$ cat config.mk
export PLATFORM = asap7
export DESIGN_NAME = countermod_n
export DESIGN_NICKNAME = d
export VERILOG_FILES = /design/src/rtl/countermod_pkg.sv /design/src/rtl/countermod_dir_fsm.sv /design/src/rtl/countermod_n.sv
export SDC_FILE = /design/constraint.sdc
export NUM_CORES = 1
export LEC_CHECK = 0
export BUFFER_PORTS_ARGS = -buffer_cell BUFx2_ASAP7_75t_R
export CAP_MARGIN = 10
export CORE_MARGIN = 1.2
export CORE_UTILIZATION = 45
export CORNER = WC
export CTS_BUF_LIST = BUFx2_ASAP7_75t_R BUFx4_ASAP7_75t_R BUFx8_ASAP7_75t_R
export DETAILED_ROUTE_END_ITERATION = 7
export HOLD_SLACK_MARGIN = 3.0
export PLACE_DENSITY = 0.72
export SLEW_MARGIN = 20
export SYNTH_ARGS = -nofsm -noshare
export SYNTH_HDL_FRONTEND = slang
export SYNTH_SLANG_ARGS = --single-unit
$ cat constraint.sdc
# times in ps, capacitances in fF
create_clock -name clock -period 620 [get_ports clock]
set_clock_uncertainty 20 [all_clocks]
set_input_delay 124 -clock clock [delete_from_list [all_inputs] [get_ports clock]]
set_output_delay 124 -clock clock [all_outputs]
set_load 0.5 [all_outputs]
$ cat src/rtl/countermod_pkg.sv
// Shared types for the modulo-N counter: count modes and bounce direction states.
package countermod_pkg;

  typedef enum logic [1:0] {
    UP     = 2'b00,
    DOWN   = 2'b01,
    BOUNCE = 2'b10,
    HOLD   = 2'b11
  } mode_t;

  typedef enum logic {
    DOWN_S = 1'b0,
    UP_S   = 1'b1
  } dir_state_t;

endpackage

$ cat src/rtl/countermod_dir_fsm.sv
// Bounce direction FSM: holds the ping-pong direction and flags a reversal at a terminal.
// The direction register updates on the clock edge; next_dir/reverse are combinational. There is no backpressure.
module countermod_dir_fsm
  import countermod_pkg::*;
#(
  parameter  int MODULUS = 7,
  localparam int WIDTH   = $clog2(MODULUS)
) (
  input  logic             clock,
  input  logic             reset,
  input  logic             clear,
  input  logic             load,
  input  logic             enable,
  input  mode_t            mode,
  input  logic [WIDTH-1:0] value,
  output dir_state_t       dir,
  output dir_state_t       next_dir,
  output logic             reverse
);

  localparam logic [WIDTH-1:0] LAST = WIDTH'(MODULUS - 1);

  dir_state_t dir_d;

  always_ff @(posedge clock or negedge reset) begin
    if (!reset) begin
      dir <= UP_S;
    end else begin
      dir <= dir_d;
    end
  end

  // Clear re-arms upward; a load leaves the stored direction alone.
  always_comb begin : next_state
    dir_d = dir;
    if (clear) begin
      dir_d = UP_S;
    end else if (!load && reverse) begin
      dir_d = dir_state_t'(~dir);
    end
  end

  always_comb begin : outputs
    reverse  = enable && (mode == BOUNCE) &&
               (((dir == UP_S) && (value == LAST)) ||
                ((dir == DOWN_S) && (value == '0)));
    next_dir = reverse ? dir_state_t'(~dir) : dir;
  end

endmodule

$ cat src/rtl/countermod_n.sv
// Modulo-N up/down/bounce/hold counter with cascadable combinational tc and registered wrap/load_err pulses.
// value, dir, wrap and load_err are registered (one-edge update); tc has zero latency. There is no backpressure.
module countermod_n
  import countermod_pkg::*;
#(
  parameter  int MODULUS = 7,
  localparam int WIDTH   = $clog2(MODULUS)
) (
  input  logic             clock,
  input  logic             reset,
  input  logic             enable,
  input  mode_t            mode,
  input  logic             clear,
  input  logic             load,
  input  logic [WIDTH-1:0] load_value,
  output logic [WIDTH-1:0] value,
  output logic             dir,
  output logic             tc,
  output logic             wrap,
  output logic             load_err
);

  // One extra bit so MODULUS itself is representable when it is a power of two.
  localparam logic [WIDTH:0]   MOD_X = (WIDTH + 1)'(MODULUS);
  localparam logic [WIDTH:0]   ONE_X = (WIDTH + 1)'(1);
  localparam logic [WIDTH-1:0] LAST  = WIDTH'(MODULUS - 1);

  dir_state_t       dir_q;
  dir_state_t       next_dir;
  logic             reverse;
  logic [WIDTH:0]   value_x;
  logic [WIDTH:0]   inc_x;
  logic [WIDTH:0]   dec_x;
  logic [WIDTH-1:0] value_d;
  logic             wrap_d;
  logic             load_err_d;
  logic             at_term;

  countermod_dir_fsm #(
    .MODULUS(MODULUS)
  ) u_dir_fsm (
    .clock   (clock),
    .reset   (reset),
    .clear   (clear),
    .load    (load),
    .enable  (enable),
    .mode    (mode),
    .value   (value),
    .dir     (dir_q),
    .next_dir(next_dir),
    .reverse (reverse)
  );

  assign value_x = {1'b0, value};
  assign inc_x   = value_x + ONE_X;
  assign dec_x   = value_x - ONE_X;

  always_comb begin
    value_d    = value;
    wrap_d     = 1'b0;
    load_err_d = 1'b0;
    if (clear) begin
      value_d = '0;
    end else if (load) begin
      if ({1'b0, load_value} < MOD_X) begin
        value_d = load_value;
      end else begin
        value_d    = LAST;
        load_err_d = 1'b1;
      end
    end else if (enable) begin
      case (mode)
        UP: begin
          if (value == LAST) begin
            value_d = '0;
            wrap_d  = 1'b1;
          end else begin
            value_d = inc_x[WIDTH-1:0];
          end
        end
        DOWN: begin
          if (value == '0) begin
            value_d = LAST;
            wrap_d  = 1'b1;
          end else begin
            value_d = dec_x[WIDTH-1:0];
          end
        end
        // Step in the post-reversal direction so a terminal bounces back in one edge.
        BOUNCE: begin
          value_d = (next_dir == UP_S) ? inc_x[WIDTH-1:0] : dec_x[WIDTH-1:0];
          wrap_d  = reverse;
        end
        default: begin
        end
      endcase
    end
  end

  always_comb begin
    case (mode)
      UP:      at_term = (value == LAST);
      DOWN:    at_term = (value == '0);
      BOUNCE:  at_term = (dir_q == UP_S) ? (value == LAST) : (value == '0);
      default: at_term = 1'b0;
    endcase
  end

  assign tc  = enable & at_term;
  assign dir = dir_q;

  always_ff @(posedge clock or negedge reset) begin
    if (!reset) begin
      value    <= '0;
      wrap     <= 1'b0;
      load_err <= 1'b0;
    end else begin
      value    <= value_d;
      wrap     <= wrap_d;
      load_err <= load_err_d;
    end
  end

endmodule

$ cat asap7_excerpts/config.mk
# From asap7/config.mk (excerpt)
# The design's config.mk overrides what is set with ?=.
export DONT_USE_CELLS          = *x1p*_ASAP7* *xp*_ASAP7*
export DONT_USE_CELLS          += SDF* ICG*
export IO_PLACER_H             ?= M4
export IO_PLACER_V             ?= M5
export PLACE_DENSITY ?= 0.60
export MIN_ROUTING_LAYER       ?= M2
export MIN_CLK_ROUTING_LAYER   ?= M4
export MAX_ROUTING_LAYER       ?= M7
$ cat asap7_excerpts/tech.lef
# From asap7/lef/asap7_tech_1x_201209.lef (excerpt)
LAYER M1
  TYPE ROUTING ;
  DIRECTION VERTICAL ;
  PITCH 0.036 ;
  WIDTH 0.018 ;
END M1
LAYER M2
  TYPE ROUTING ;
  DIRECTION HORIZONTAL ;
  WIDTH 0.018 ;
  PITCH 0.045 0.036 ;
END M2
LAYER M3
  TYPE ROUTING ;
  DIRECTION VERTICAL ;
  PITCH 0.036 ;
  WIDTH 0.018 ;
END M3
LAYER M4
  TYPE ROUTING ;
  DIRECTION HORIZONTAL ;
  PITCH 0.048 ;
  WIDTH 0.024 ;
END M4
LAYER M5
  TYPE ROUTING ;
  DIRECTION VERTICAL ;
  PITCH 0.048 ;
  WIDTH 0.024 ;
END M5
LAYER M6
  TYPE ROUTING ;
  DIRECTION HORIZONTAL ;
  PITCH 0.064 ;
  WIDTH 0.032 ;
END M6
LAYER M7
  TYPE ROUTING ;
  DIRECTION VERTICAL ;
  PITCH 0.064 ;
  WIDTH 0.032 ;
  TYPE ROUTING ;
  DIRECTION VERTICAL ;
END M7
# From asap7/lef/asap7sc7p5t_28_R_1x_220121a.lef (excerpt)
SITE asap7sc7p5t
  CLASS CORE ;
  SIZE 0.054 BY 0.270 ;
END asap7sc7p5t
$ cat asap7_excerpts/setRC.tcl
# From asap7/setRC.tcl (excerpt)
# kohm/um and fF/um, for estimates until the routed wires are extracted.
set_layer_rc -layer M2 -resistance 4.62311E-02 -capacitance 1.84542E-01
set_layer_rc -layer M3 -resistance 3.63251E-02 -capacitance 1.53955E-01
set_layer_rc -layer M4 -resistance 2.03083E-02 -capacitance 1.89434E-01
set_layer_rc -layer M5 -resistance 1.93005E-02 -capacitance 1.71593E-01
set_layer_rc -layer M6 -resistance 1.18619E-02 -capacitance 1.76146E-01
set_layer_rc -layer M7 -resistance 1.25311E-02 -capacitance 1.47030E-01
set_wire_rc -signal -resistance 3.23151E-02 -capacitance 1.73323E-01
set_wire_rc -clock -resistance 5.13971E-02 -capacitance 1.44549E-01
$ cat asap7_excerpts/cells.lib
/* Parts of the Liberty data used for synthesis and timing (excerpt, values as in the source).
   Cells: for some kinds of gate, the type with the most total area after synthesis of the first
   run. Some cells of the worst setup path after layout of the first run are included. Delay tables
   are given for some arcs of that path, cut to the rows and columns near its slews and loads. Where
   several tables fit an arc's edges, the slowest sets its delay; tables that set no delay on this
   path are left out. All files have the units and conditions of the first. Everything else is left
   out. */
/* asap7/lib/NLDM/asap7sc7p5t_AO_RVT_SS_nldm_211120.lib.gz */
library (asap7sc7p5t_AO_RVT_SS_nldm_211120) {
  delay_model : table_lookup;
  capacitive_load_unit (1,ff);
  leakage_power_unit : "1pW";
  time_unit : "1ps";
  voltage_unit : "1V";
  nom_temperature : 100;
  nom_voltage : 0.63;
  operating_conditions (PVT_0P63V_100C) {
    process : 1;
    temperature : 100;
    voltage : 0.63;
  }
  lu_table_template (delay_template_7x7_x1) {
    variable_1 : input_net_transition;
    variable_2 : total_output_net_capacitance;
  }
  cell (AO21x1_ASAP7_75t_R) {
    area : 0.08748;
    pin (Y) {
      direction : output;
      function : "(A1 * A2) + (B)";
      max_capacitance : 46.08;
      timing () {
        related_pin : "B";
        timing_sense : positive_unate;
        timing_type : combinational;
        when : "(!A1 * A2)";
        cell_fall (delay_template_7x7_x1) {
          index_1 ("5, 10, 20");
          index_2 ("0.72, 1.44");
          values ( \
            "31.2939, 35.9284", \
            "32.5565, 37.1781", \
            "34.9007, 39.5338" \
          );
        }
      }
    }
    pin (A1) {
      direction : input;
      capacitance : 0.514506;
    }
    pin (A2) {
      direction : input;
      capacitance : 0.528252;
    }
    pin (B) {
      direction : input;
      capacitance : 0.529141;
    }
  }
  cell (AO32x1_ASAP7_75t_R) {
    area : 0.11664;
    pin (Y) {
      direction : output;
      function : "(A1 * A2 * A3) + (B1 * B2)";
      max_capacitance : 46.08;
      timing () {
        related_pin : "B1";
        timing_sense : positive_unate;
        timing_type : combinational;
        when : "(A1 * A2 * !A3 * B2)";
        cell_fall (delay_template_7x7_x1) {
          index_1 ("10, 20, 40");
          index_2 ("0.72, 1.44");
          values ( \
            "43.5939, 48.8593", \
            "46.2675, 51.5442", \
            "52.4547, 57.7129" \
          );
        }
      }
    }
    pin (A1) {
      direction : input;
      capacitance : 0.466978;
    }
    pin (A2) {
      direction : input;
      capacitance : 0.382854;
    }
    pin (A3) {
      direction : input;
      capacitance : 0.431154;
    }
    pin (B1) {
      direction : input;
      capacitance : 0.415392;
    }
    pin (B2) {
      direction : input;
      capacitance : 0.373094;
    }
  }
  cell (AOI211x1_ASAP7_75t_R) {
    area : 0.17496;
    leakage_power () {
      value : 1473.67;
    }
    pin (Y) {
      direction : output;
      function : "(!A1 * !B * !C) + (!A2 * !B * !C)";
      max_capacitance : 46.08;
    }
    pin (A1) {
      direction : input;
      capacitance : 0.760731;
    }
    pin (A2) {
      direction : input;
      capacitance : 0.842862;
    }
    pin (B) {
      direction : input;
      capacitance : 0.820116;
    }
    pin (C) {
      direction : input;
      capacitance : 0.904409;
    }
  }
}
/* asap7/lib/NLDM/asap7sc7p5t_INVBUF_RVT_SS_nldm_220122.lib.gz */
library (asap7sc7p5t_INVBUF_RVT_SS_nldm_211120) {
  lu_table_template (delay_template_7x7_x1) {
    variable_1 : input_net_transition;
    variable_2 : total_output_net_capacitance;
  }
  cell (BUFx2_ASAP7_75t_R) {
    area : 0.0729;
    pin (Y) {
      direction : output;
      function : "A";
      max_capacitance : 92.16;
      timing () {
        related_pin : "A";
        timing_sense : positive_unate;
        timing_type : combinational;
        cell_fall (delay_template_7x7_x1) {
          index_1 ("10, 20");
          index_2 ("1.44, 2.88, 5.76");
          values ( \
            "29.3422, 33.9744, 41.8852", \
            "32.9584, 37.607, 45.5072" \
          );
        }
      }
    }
    pin (A) {
      direction : input;
      capacitance : 0.5065;
    }
  }
}
/* asap7/lib/NLDM/asap7sc7p5t_SEQ_RVT_SS_nldm_220123.lib */
library (asap7sc7p5t_SEQ_RVT_SS_nldm_220123) {
  lu_table_template (delay_template_7x7) {
    variable_1 : input_net_transition;
    variable_2 : total_output_net_capacitance;
  }
  cell (DFFASRHQNx1_ASAP7_75t_R) {
    area : 0.37908;
    leakage_power () {
      value : 4004.39;
    }
    pin (QN) {
      direction : output;
      function : "IQN";
      max_capacitance : 46.08;
      timing () {
        related_pin : "CLK";
        timing_sense : non_unate;
        timing_type : rising_edge;
        cell_rise (delay_template_7x7) {
          index_1 ("5, 10, 20, 40");
          index_2 ("2.88, 5.76, 11.52");
          values ( \
            "97.0244, 119.339, 158.132", \
            "98.8772, 121.191, 159.987", \
            "102.605, 124.919, 163.711", \
            "109.524, 131.846, 170.7" \
          );
        }
      }
    }
    pin (CLK) {
      direction : input;
      capacitance : 0.433982;
    }
    pin (D) {
      direction : input;
      capacitance : 0.527811;
    }
    pin (RESETN) {
      direction : input;
      capacitance : 0.704025;
    }
    pin (SETN) {
      direction : input;
      capacitance : 1.02641;
    }
    ff (IQN,IQNN) {
      clear : "!SETN";
      clocked_on : "CLK";
      next_state : "!D";
      preset : "!RESETN";
    }
  }
}
/* asap7/lib/NLDM/asap7sc7p5t_SIMPLE_RVT_SS_nldm_211120.lib.gz */
library (asap7sc7p5t_SIMPLE_RVT_SS_nldm_211120) {
  lu_table_template (delay_template_7x7_x1) {
    variable_1 : input_net_transition;
    variable_2 : total_output_net_capacitance;
  }
  cell (AND2x2_ASAP7_75t_R) {
    area : 0.08748;
    pin (Y) {
      direction : output;
      function : "(A * B)";
      max_capacitance : 92.16;
      timing () {
        related_pin : "B";
        timing_sense : positive_unate;
        timing_type : combinational;
        cell_fall (delay_template_7x7_x1) {
          index_1 ("20, 40");
          index_2 ("1.44, 2.88");
          values ( \
            "33.7086, 38.4094", \
            "40.9098, 45.5245" \
          );
        }
      }
    }
    pin (A) {
      direction : input;
      capacitance : 0.447496;
    }
    pin (B) {
      direction : input;
      capacitance : 0.490388;
    }
  }
  cell (AND3x1_ASAP7_75t_R) {
    area : 0.08748;
    leakage_power () {
      value : 1507.8;
    }
    pin (Y) {
      direction : output;
      function : "(A * B * C)";
      max_capacitance : 46.08;
      timing () {
        related_pin : "C";
        timing_sense : positive_unate;
        timing_type : combinational;
        cell_fall (delay_template_7x7_x1) {
          index_1 ("40, 80");
          index_2 ("0.72, 1.44");
          values ( \
            "34.0864, 38.1808", \
            "43.0254, 47.39" \
          );
        }
      }
    }
    pin (A) {
      direction : input;
      capacitance : 0.548668;
    }
    pin (B) {
      direction : input;
      capacitance : 0.511133;
    }
    pin (C) {
      direction : input;
      capacitance : 0.510343;
    }
  }
  cell (NAND2x1_ASAP7_75t_R) {
    area : 0.08748;
    leakage_power () {
      value : 1019.9;
    }
    pin (Y) {
      direction : output;
      function : "(!A) + (!B)";
      max_capacitance : 46.08;
    }
    pin (A) {
      direction : input;
      capacitance : 0.924899;
    }
    pin (B) {
      direction : input;
      capacitance : 0.924444;
    }
  }
  cell (NOR2x2_ASAP7_75t_R) {
    area : 0.1458;
    pin (Y) {
      direction : output;
      function : "(!A * !B)";
      max_capacitance : 92.16;
      timing () {
        related_pin : "A";
        timing_sense : negative_unate;
        timing_type : combinational;
        cell_fall (delay_template_7x7_x1) {
          index_1 ("80, 160");
          index_2 ("1.44, 2.88, 5.76");
          values ( \
            "32.3433, 38.6908, 49.063", \
            "44.9581, 53.5705, 68.2918" \
          );
        }
      }
    }
    pin (A) {
      direction : input;
      capacitance : 1.81013;
    }
    pin (B) {
      direction : input;
      capacitance : 1.92722;
    }
  }
}
# After elaboration in Yosys (flattened, before gate mapping)
# Index checks and enable logic that the tools add are counted.
# W data, S select, Z words.
word_totals:
  out_inout_bits: 7
  in_bits: 10
  regBits: 6
  word_cells: 47
op_classes:
  eq_ne: 3
  reduce_logical: 13
  muxes: 22
  n_addsub: 2
  order_cmp: 1
  n_bitwise: 2
op_table:
  columns: ["op", "count"]
  rows:
  - ["$mux W3", 7]
  - ["$mux W1", 12]
  - ["$pmux W3 S3", 1]
  - ["$pmux W1 S3", 2]
  - ["$logic_and A1 B1 Y1", 5]
  - ["$reduce_bool A5 Y1", 1]
  - ["$add A3 B1 Y3 const B", 1]
  - ["$eq A3 B3 Y1 const B", 1]
  - ["$logic_not A3 Y1", 1]
  - ["$lt A3 B3 Y1 const B", 1]
  - ["$reduce_bool A3 Y1", 1]
  - ["$sub A3 B1 Y3 const B", 1]
  - ["$eq A2 B1 Y1 const B", 1]
  - ["$eq A2 B2 Y1 const B", 1]
  - ["$logic_not A2 Y1", 1]
  - ["$reduce_and A2 Y1", 1]
  - ["$reduce_bool A2 Y1", 1]
  - ["$and A1 B1 Y1", 1]
  - ["$logic_not A1 Y1", 1]
  - ["$logic_or A1 B1 Y1", 1]
  - ["$not A1 Y1", 1]

# Longest topological paths before layout
# Gate-level depths: netlist of the first run.
logic_depth:
  depth_word: 10
  depth_mapped: 7
  ltp_nobuf: 6

# Hierarchy
# Synthesis of the first run repeated with hierarchy kept, for this count alone.
hier_totals:
  hier_cells: 92
  hier_area_um2: 10.089
modules_own_cells:
  columns: ["module", "area_each_um2", "seq_area_each_um2", "instances", "cells_per_inst"]
  rows:
  - ["countermod_n", 7.932, 1.895, 1, 69]
  - ["countermod_dir_fsm", 2.158, 0.379, 1, 23]

# Least setup slack after synthesis of the first run
# No wires, ideal clock.
synth_timing:
  kind: "register to output"
  startpoint: "register value[0]"
  endpoint: "output tc"
  setup_slack_ps: 180.7
  t_required_ps: 476.0
  path_buffers: 1
  stages_incl_launch_ff: 6
  t_arrival_ps: 295.3
  cell_sequence: "DFFASRHQNx1 -> BUFx3 -> AND3x1 -> AO21x1 -> AO32x1 -> AND2x2"
synth_between:
  elab_chain_len: 4
  elab_cells_between_ends: 5
  cone_classes: "eq/ne (1); mux (2); bitwise (1); reduce/logical (1)"
synth_lines:
  columns: ["item", "line_no", "text"]
  rows:
  - ["from (decl)", "countermod_n.sv:16", "output logic [WIDTH-1:0] value,"]
  - ["from (signal assigned)", "countermod_n.sv:118", "value <= value_d;"]
  - ["$eq A3 B3 Y1 or $logic_not A3 Y1 (tied branches)", "countermod_n.sv:102, countermod_n.sv:104, countermod_n.sv:103", null]
  - ["$mux W1", "countermod_n.sv:104", "BOUNCE: at_term = (dir_q == UP_S) ? (value == LAST) : (value == '0);"]
  - ["$pmux W1 S3 (*)", "countermod_n.sv:101", "case (mode)"]
  - ["$and A1 B1 Y1 (*)", "countermod_n.sv:109", "assign tc = enable & at_term;"]
  - ["to (decl)", "countermod_n.sv:18", "output logic tc,"]
# Mark *: on every way between the ends. The rest lies on a longest branch, timed or not.

# Worst setup path after layout of the first run
layout_timing:
  startpoint: "register value[1]"
  endpoint: "output tc"
# Same word-level chain as after synthesis.

# Cells and area after synthesis of the first run, for the excerpt's cell types
synth_cells_by_type:
  columns: ["cell", "count", "total_area_um2"]
  rows:
  - ["DFFASRHQNx1", 6, 2.274]
  - ["NAND2x1", 10, 0.875]
  - ["AOI211x1", 3, 0.525]
  - ["AND3x1", 5, 0.437]
  - ["AO21x1", 5, 0.437]
  - ["AND2x2", 4, 0.350]
  - ["AO32x1", 2, 0.233]
  - ["NOR2x2", 1, 0.146]
  - ["other types (26)", 42, 4.330]
  - ["total", 78, 9.608]

# Worst setup path after layout of the first run, arc by arc
# Loads are pin plus wire capacitance. Wire resistance can move a delay away from a plain table lookup.
layout_launch:
  kind: "register to output"
  launch_clock_arrival_ps: 51.8
layout_arcs:
  columns: ["cell", "pins", "edges", "input_wire_delay_ps", "input_slew_ps", "output_load_fF", "cell_delay_ps"]
  rows:
  - ["DFFASRHQNx1", "CLK -> QN", "rise -> rise", 0.0, 17.7, 8.87, 144.5]
  - ["NOR2x2", "A -> Y", "rise -> fall", 1.4, 148.6, 4.21, 57.8]
  - ["AND3x1", "C -> Y", "fall -> fall", 0.2, 59.4, 0.59, 37.6]
  - ["AO21x1", "B -> Y", "fall -> fall", 0.0, 14.2, 0.55, 32.4]
  - ["AO32x1", "B1 -> Y", "fall -> fall", 0.0, 13.7, 1.14, 47.6]
  - ["AND2x2", "B -> Y", "fall -> fall", 0.1, 22.6, 0.61, 31.9]
  - ["BUFx2", "A -> Y", "fall -> fall", 0.0, 11.8, 0.67, 27.5]
layout_path_end:
  t_arrival_ps: 433.2
  t_required_ps: 476.0
  setup_slack_ps: 42.8

==> results.yml, run 1 <==
outcome:
  status: "complete, no violations"
die:
  fp.dieH_um: 7.02
  die_area_um2: 49.3
  start_util: 0.490
  rows: 16
  die_w_um: 7.02
  core_um2: 19.6
  io_pins: 17
setup_path:
  reg2reg_depth: 6
  arrival_ps: 433
  start_kind: "register"
  crit_type: "reg -> out"
  crit_fanout: 9
  endpoint_kind: "output pin"
  critPathRequiredTime_ps: 476
route:
  drt_iter0_drc: 12
  wl_per_cell_um: 1.42
  drc: 0
  dr.pass1.iters: 2
  wl_um: 186
  viasPerCell: 6.03
  vias: 790
  route.antenna.remaining_nets: 0
global_route:
  use_m2: 0.112
  grt_max_degree: 10
  grt_usage: 0.0492
  grt_pass1_wl_um: 315
  top_usage_layer: "M2"
  grt_pass1_vias: 750
  grtUsagem4: 0.0252
  grt.m3_usage: 0.0875
  grt_overflow: 0
clock_network:
  cts-hold-fix-buffers: 0
  clockBufferDepth: 2
  cts_sinks: 6
  clkLatencyLatePin_ps: 53
  cts_tree: "done"
  postCtsSetupBuffers: 0
  root_buffer: "BUFx2"
  numCtsBuffers: 3
  htree_num_levels: 1
  clk_pin_slew_ps: 19
  cts.repair.resized: 0
timing:
  hold-worst-slack_ps: 46.2
  max_freq_ghz: 1.73
  tns_ps: 0
  tightest_slew_ps: 149
  finalSetupViolCount: 0
  drv_slew: 0
  slew_headroom: 0.536
  finalCritPeriodShare: 0.931
  rsz0062_at_grt: "false"
  timing.final.crit_period_ps: 577
  final_hold_viol_count: 0
synthesis:
  synth_most_common_cell: "NAND2x1"
  syn-cell-area_um2: 9.61
  ys_types: 34
  ys_ff_latch: 6
  synth_top_cell_by_area: "DFFASRHQNx1"
  ys_seq_area_frac: 0.237
  synth_top_area_share: 0.237
  synth_flop_cell: "DFFASRHQNx1"
  postSynthAreaPerCell_um2: 0.123
  synth_common_cells: "NAND2x1 (10), INVx1 (9), DFFASRHQNx1 (6)"
  yosys_warnings: 1
  ys_async_sr_fraction: 1.00
  postSynthCellCount: 78
  synth_area_leaders: "DFFASRHQNx1 (24%), NAND2x1 (9.1%), AOI211x1 (5.5%), AND3x1 (4.6%), AO21x1 (4.6%)"
finish:
  diodes: 0
  design_area_um2: 11.6
  drive_gt1_frac: 0.364
  final.fill_count: 133
  area_growth_pct: 20.5
  nets: 111
worst_hold_path:
  hold_path.class: "in -> async"
pwr:
  max-vdd-ir-drop_mv: 1.12
  design_power_total_w: 0.0000278
  power_density_nw_per_um2: 2400
  p_leak_nw: 110
job:
  maxCapViolations: 0
placement:
  finalWeightedCongestion: 0.515
  place_area_um2: 11.4
  hpwlAfterDp_um: 151
  io_buffers: 16
[worst paths after layout]
path	from	to	slack, ps
hold / removal	reset	wrap	46
max in group asynchronous	reset	u_dir_fsm.dir	500
hold reg to reg	value[1]	value[1]	115
setup reg to reg	value[1]	value[1]	132
setup / recovery	value[1]	tc	43
min in group clock	load_value[0]	load_err	79
[per-layer routing]
layer | vias up | wire length (µm)
M1 | 311 | -
M2 | 422 | 75
M3 | 46 | 84
M4 | 11 | 16
M5 | 0 | 9
M6 | 0 | 0
M7 | - | 0
[registers in the layout, indices dropped and copies added (netlist names)]
signal         flops
value              3
wrap               1
load_err           1
u_dir_fsm.dir      1
[worst max-delay path, cell delays in order (launching register included)]
cell and delay [ps]:
DFFASRHQNx1 144, NOR2x2 58, AND3x1 38, AO21x1 32
AO32x1 48, AND2x2 32, BUFx2 28
[stage by stage]
step                std cells  setup slack (ps)  utilization
finish                    131              42.8        0.591
global route              131              22.6        0.591
CTS                       131              42.4        0.591
detailed placement        128               102        0.580
global placement          128               108        0.580
floorplan                  83               181            -
[power breakdown]
group | internal [W] | switching [W] | total [W]
Combinational | 0.00000620 | 0.00000565 | 0.0000120
Sequential | 0.00000715 | 0.00000183 | 0.00000900
Clock | 0.00000381 | 0.00000307 | 0.00000688
[kinds of logic (layout without fill, tap and decap cells)]
family	after synthesis	after routing	synth area share
XOR/XNOR	2	2	0.0334
AND/OR/NAND/NOR	33	33	0.341
other	1	6	0.00455
AO/OA/AOI/OAI	20	20	0.256
flip-flops	6	6	0.237
buffers and inverters	16	32	0.127
[layout make-up]
type	instances	area (µm²)	share of cell area
multi-input combinational	55	6.07	0.524
timing repair buffer	17	1.24	0.107
tap	32	0.933	0.0806
tie	6	0.262	0.0227
clock buffer	3	0.219	0.0189
sequential	6	2.27	0.196
inverter	12	0.583	0.0504
[cell usage in the layout (no fill, tap or decap), types with 2 or more instances in the layout]
cell         synthesis  layout
BUFx2                0      20
INVx1                9       9
NOR2x1               2       2
AO32x1               2       2
AOI21x1              3       3
TIEHIx1              1       6
INVx2                2       2
AOI211x1             3       3
AND4x1               3       3
AO21x1               5       5
AND3x1               5       5
NAND2x1             10      10
AND2x2               4       4
DFFASRHQNx1          6       6
OR4x1                2       2
No activity file was read; power rests on OpenSTA's default activity.
==> run 2, diff against run 1 <==
--- a/config.mk
+++ b/config.mk
@@ -14,6 +14,7 @@
 export DETAILED_ROUTE_END_ITERATION = 7
 export HOLD_SLACK_MARGIN = 3.0
 export PLACE_DENSITY = 0.72
+export REMOVE_ABC_BUFFERS = 1
 export SLEW_MARGIN = 20
 export SYNTH_ARGS = -nofsm -noshare
 export SYNTH_HDL_FRONTEND = slang
==> run 2 against run 1 <==
Net effect:
- final area did not move
- count of clock-buffer cells in the layout unchanged
- first-iteration DRC count is 83% higher
- non-clock buffer count unchanged
- global-route usage is 0.15 points higher
- final cell count unchanged
- die area unchanged
- combinational power barely moved
- clock power down 2%
- routed wire length decreased by 2.7%
- sequential power down 0.9%
- flip-flop and latch count unchanged
- highest routed layer unchanged
==> results.yml, run 2 (synthesis gave the netlist of run 1 again) <==
clock_network:
  cts_sinks: 6
  clk_pin_slew_ps: 17
  postCtsSetupBuffers: 0
  clkLatencyLatePin_ps: 52
  clockBufferDepth: 2
  cts.repair.resized: 0
  cts-hold-fix-buffers: 0
  htree_num_levels: 1
  numCtsBuffers: 3
  cts_tree: "done"
  root_buffer: "BUFx2"
global_route:
  grtUsagem4: 0.0210
  grt_pass1_wl_um: 330
  top_usage_layer: "M2"
  use_m2: 0.109
  grt_max_degree: 10
  grt_overflow: 0
  grt_usage: 0.0507
  grt_pass1_vias: 760
  grt.m3_usage: 0.102
route:
  vias: 758
  drt_iter0_drc: 22
  wl_um: 181
  wl_per_cell_um: 1.38
  dr.pass1.iters: 2
  route.antenna.remaining_nets: 0
  drc: 0
  viasPerCell: 5.79
job:
  maxCapViolations: 0
setup_path:
  reg2reg_depth: 6
  start_kind: "register"
  r2r_end: "value[1]"
  crit_slowest_cell: "DFFASRHQNx1"
  endpoint_kind: "output pin"
  crit_fanout: 9
  critPathRequiredTime_ps: 476
  crit_chain: "NOR2x2 > AND3x1 > AO21x1 > AO32x1 > AND2x2 > BUFx2"
  crit_type: "reg -> out"
  crit_path_max_incr_delay_ps: 143
  arrival_ps: 432
  reg2reg_slack_ps: 130
  r2r_start: "value[1]"
pwr:
  p_comb_frac: 0.435
  seq_power_share: 0.322
  p_leak_nw: 110
  clock_power_share: 0.243
  p_int_w: 0.0000172
  power.switching_w: 0.0000104
  p_sw_frac: 0.377
  power_density_nw_per_um2: 2390
  max-vdd-ir-drop_mv: 0.673
timing:
  slew_headroom: 0.543
  max_freq_ghz: 1.74
  finalCritPeriodShare: 0.928
  timing.final.crit_period_ps: 576
  rsz0062_at_grt: "false"
  drv_slew: 0
  final_hold_viol_count: 0
  tns_ps: 0
  finalSetupViolCount: 0
  tightest_slew_ps: 146
finish:
  final.fill_count: 128
  drive_gt1_frac: 0.364
  nets: 111
  layout_common_cells: "BUFx2 (20), NAND2x1 (10), INVx1 (9)"
  layout_commonest_cell: "BUFx2"
  final_util: 0.591
  largest_register_ffs: 3
  finalNonFillerCells: 131
  regMostFlops: "value"
  diodes: 0
  area_growth_pct: 20.5
outcome:
  status: "complete, no violations"
die:
  fp.dieH_um: 7.02
  io_pins: 17
  rows: 16
  start_util: 0.490
  die_area_um2: 49.3
  die_w_um: 7.02
  core_um2: 19.6
placement:
  hpwlAfterDp_um: 154
  io_buffers: 16
  placed_cells: 128
  finalWeightedCongestion: 0.475
worst_hold_path:
  hold_path.class: "in -> async"
run 2: routing by layer:
metal  wire length, µm  up-vias
M1                   -      311
M5                   5        0
M4                  16       11
M2                  66      392
M6                   0        0
M7                   0        -
M3                  92       44
run 2: critical path: cells and delay by family, from the launching register on:
| family | cells | cell delay [ps] |
|---|---|---|
| flops | 1 | 143 |
| simple gates | 3 | 126 |
| compound gates | 2 | 81 |
| buf+inv | 1 | 28 |
run 2: how the worst max path moves through the flow:
stage          startpoint        to  slack [ps]  cells after the start
5_1_grt          value[1]        tc          27                      6
4_1_cts          value[1]        tc          44                      6
6_report         value[1]        tc          44                      6
2_1_floorplan    value[0]  value[1]         140                      6
3_5_place_dp     value[1]        tc         103                      6
3_3_place_gp     value[1]        tc         108                      6
run 2: cell type report:
| type | count | area [µm²] | area share |
|---|---|---|---|
| clock buffer | 3 | 0.219 | 0.0189 |
| inverter | 12 | 0.583 | 0.0504 |
| multi-input combinational | 55 | 6.07 | 0.524 |
| sequential | 6 | 2.27 | 0.196 |
| tap | 32 | 0.933 | 0.0806 |
| tie | 6 | 0.262 | 0.0227 |
| timing repair buffer | 17 | 1.24 | 0.107 |
run 2: power by group through the flow:
stage	combinational [W]	sequential, W	clock [W]
after floorplan	0.00000841	0.00000910	0
after CTS	0.0000121	0.00000892	0.00000676
final	0.0000121	0.00000892	0.00000674
after detailed placement	0.0000121	0.00000904	0
after global placement	0.0000119	0.00000903	0
after global routing	0.0000129	0.00000906	0.00000736
run 2: metrics by stage:
stage	setup WS [ps]	hold slack, ps	power, W	instance area (µm²)
after floorplan	140	61.2	0.0000175	9.19
after global placement	108	103	0.0000210	11.4
after detailed placement	103	103	0.0000211	11.4
after CTS	43.7	47.5	0.0000278	11.6
after global routing	26.5	44.8	0.0000293	11.6
final	44.5	47.7	0.0000277	11.6
==> run 3, diff against run 2 <==
--- a/config.mk
+++ b/config.mk
@@ -5,15 +5,15 @@
 export SDC_FILE = /design/constraint.sdc
 export NUM_CORES = 1
 export LEC_CHECK = 0
-export BUFFER_PORTS_ARGS = -buffer_cell BUFx2_ASAP7_75t_R
 export CAP_MARGIN = 10
 export CORE_MARGIN = 1.2
-export CORE_UTILIZATION = 45
+export CORE_UTILIZATION = 60
 export CORNER = WC
 export CTS_BUF_LIST = BUFx2_ASAP7_75t_R BUFx4_ASAP7_75t_R BUFx8_ASAP7_75t_R
 export DETAILED_ROUTE_END_ITERATION = 7
+export DONT_BUFFER_PORTS = 1
 export HOLD_SLACK_MARGIN = 3.0
-export PLACE_DENSITY = 0.72
+export PLACE_DENSITY = 0.81
 export REMOVE_ABC_BUFFERS = 1
 export SLEW_MARGIN = 20
 export SYNTH_ARGS = -nofsm -noshare
==> run 3 against run 2 <==
Net effect:
- routed wire length fell by 3.9%
- flip-flop and latch count did not move
- power fell by 8.1%
- global-route usage rose by 0.60 points
- worst setup slack improved by 25 ps
==> results.yml, run 3 (synthesis gave the netlist of run 1 again) <==
finish:
  largest_register_ffs: 3
  nets: 96
  diodes: 0
  area_growth_pct: 7.89
  seq_area_um2: 2.27
  layout_common_cells: "NAND2x1 (10), INVx1 (9), DFFASRHQNx1 (6), TIEHIx1 (6)"
  layout_commonest_cell: "NAND2x1"
  final.fill_count: 93
  design_area_um2: 10.4
  drive_gt1_frac: 0.250
  multi_input_area_um2: 6.07
  regMostFlops: "value"
clock_network:
  htree_num_levels: 1
  cts_tree: "done"
  clockBufferDepth: 2
  cts_sinks: 6
  clkLatencyLatePin_ps: 53
  cts-hold-fix-buffers: 1
  numCtsBuffers: 3
  cts.repair.resized: 0
  clk_pin_slew_ps: 19
  postCtsSetupBuffers: 0
  root_buffer: "BUFx2"
route:
  wl_um: 174
  drt_iter0_drc: 6
  route.antenna.remaining_nets: 0
  dr_wl_m4_um: 24
  vias: 728
  dr.pass1.iters: 2
  wl_per_cell_um: 1.55
  drc: 0
  route.m3.wl_um: 80
  route.layer.m2.wl_um: 58
  viasPerCell: 6.50
placement:
  place_area_um2: 10.1
  hpwlAfterDp_um: 140
  finalWeightedCongestion: 0.491
  io_buffers: 0
  pre_cts_slack_ps: 129
pwr:
  design_power_total_w: 0.0000255
  power_density_nw_per_um2: 2460
  p_leak_nw: 90.5
  max-vdd-ir-drop_mv: 0.788
timing:
  finalSetupViolCount: 0
  tns_ps: 0
  slew_headroom: 0.550
  rsz0062_at_grt: "false"
  hold-worst-slack_ps: 17.1
  max_freq_ghz: 1.82
  setup_slack_ps: 69.7
  timing.final.crit_period_ps: 550
  drv_slew: 0
  finalCritPeriodShare: 0.888
  tightest_slew_ps: 144
  final_hold_viol_count: 0
die:
  rows: 14
  die_area_um2: 41.0
  core_um2: 14.9
  fp.dieH_um: 6.40
  die_w_um: 6.40
  start_util: 0.645
  io_pins: 17
worst_hold_path:
  hold_path.class: "in -> async"
job:
  maxCapViolations: 0
setup_path:
  crit_chain: "NOR2x2 > AND3x1 > AO21x1 > AO32x1 > AND2x2"
  critPathRequiredTime_ps: 476
  arrival_ps: 406
  crit_path_max_incr_delay_ps: 142
  crit_slowest_cell: "DFFASRHQNx1"
  start_kind: "register"
  crit_type: "reg -> out"
  crit_fanout: 9
  endpoint_kind: "output pin"
global_route:
  grt_pass1_wl_um: 289
  grt_pass1_vias: 668
  grt_usage: 0.0566
  grt_max_degree: 10
  grt_overflow: 0
outcome:
  status: "complete, no violations"
run 3: cell count changes in the layout (fill, tap and decap cells not counted):
| cell | change |
|---|---|
| BUFx2 | -15 |
run 3: where the power goes:
| part | switching [W] | internal [W] |
|---|---|---|
| clock | 0.00000304 | 0.00000381 |
| sequential | 0.00000178 | 0.00000716 |
| combinational | 0.00000440 | 0.00000519 |
run 3: final cells by class:
class                           count  area share
Multi-Input combinational cell     55       0.585
Sequential cell                     6       0.219
Tap cell                           28      0.0788
Inverter                           12      0.0563
Tie cell                            6      0.0253
Clock buffer                        3      0.0211
Timing Repair Buffer                2      0.0141
run 3: final timing paths:
check	cells past startpoint	startpoint	slack, ps	end
max in group asynchronous	1	reset	519	u_dir_fsm.dir
worst min-delay path	0	reset	17	wrap
worst max register to register	6	value[1]	137	value[1]
worst max-delay path	5	value[1]	70	tc
min in group clock	1	enable	48	wrap
worst min register to register	1	value[1]	112	value[1]
run 3: worst max-delay path, delay by kind of cell, from the launching register on:
kind | cells | cell delay, ps
flip-flops | 1 | 142
AND/OR/NAND/NOR | 3 | 129
AO/OA/AOI/OAI | 2 | 81
run 3: layer usage:
layer	part of all wire	vias up	global-route usage
M4	0.14	11	0.0285
M3	0.46	61	0.0981
M5	0.069	0	0.0356
M1	-	281	-
M2	0.33	375	0.119
M6	0	0	0
M7	0	-	0
run 3: through the flow:
stage	util	instances
6_report	0.696	112
5_1_grt	0.696	112
2_1_floorplan	-	79
3_5_place_dp	0.676	108
3_3_place_gp	0.676	108
4_1_cts	0.696	112
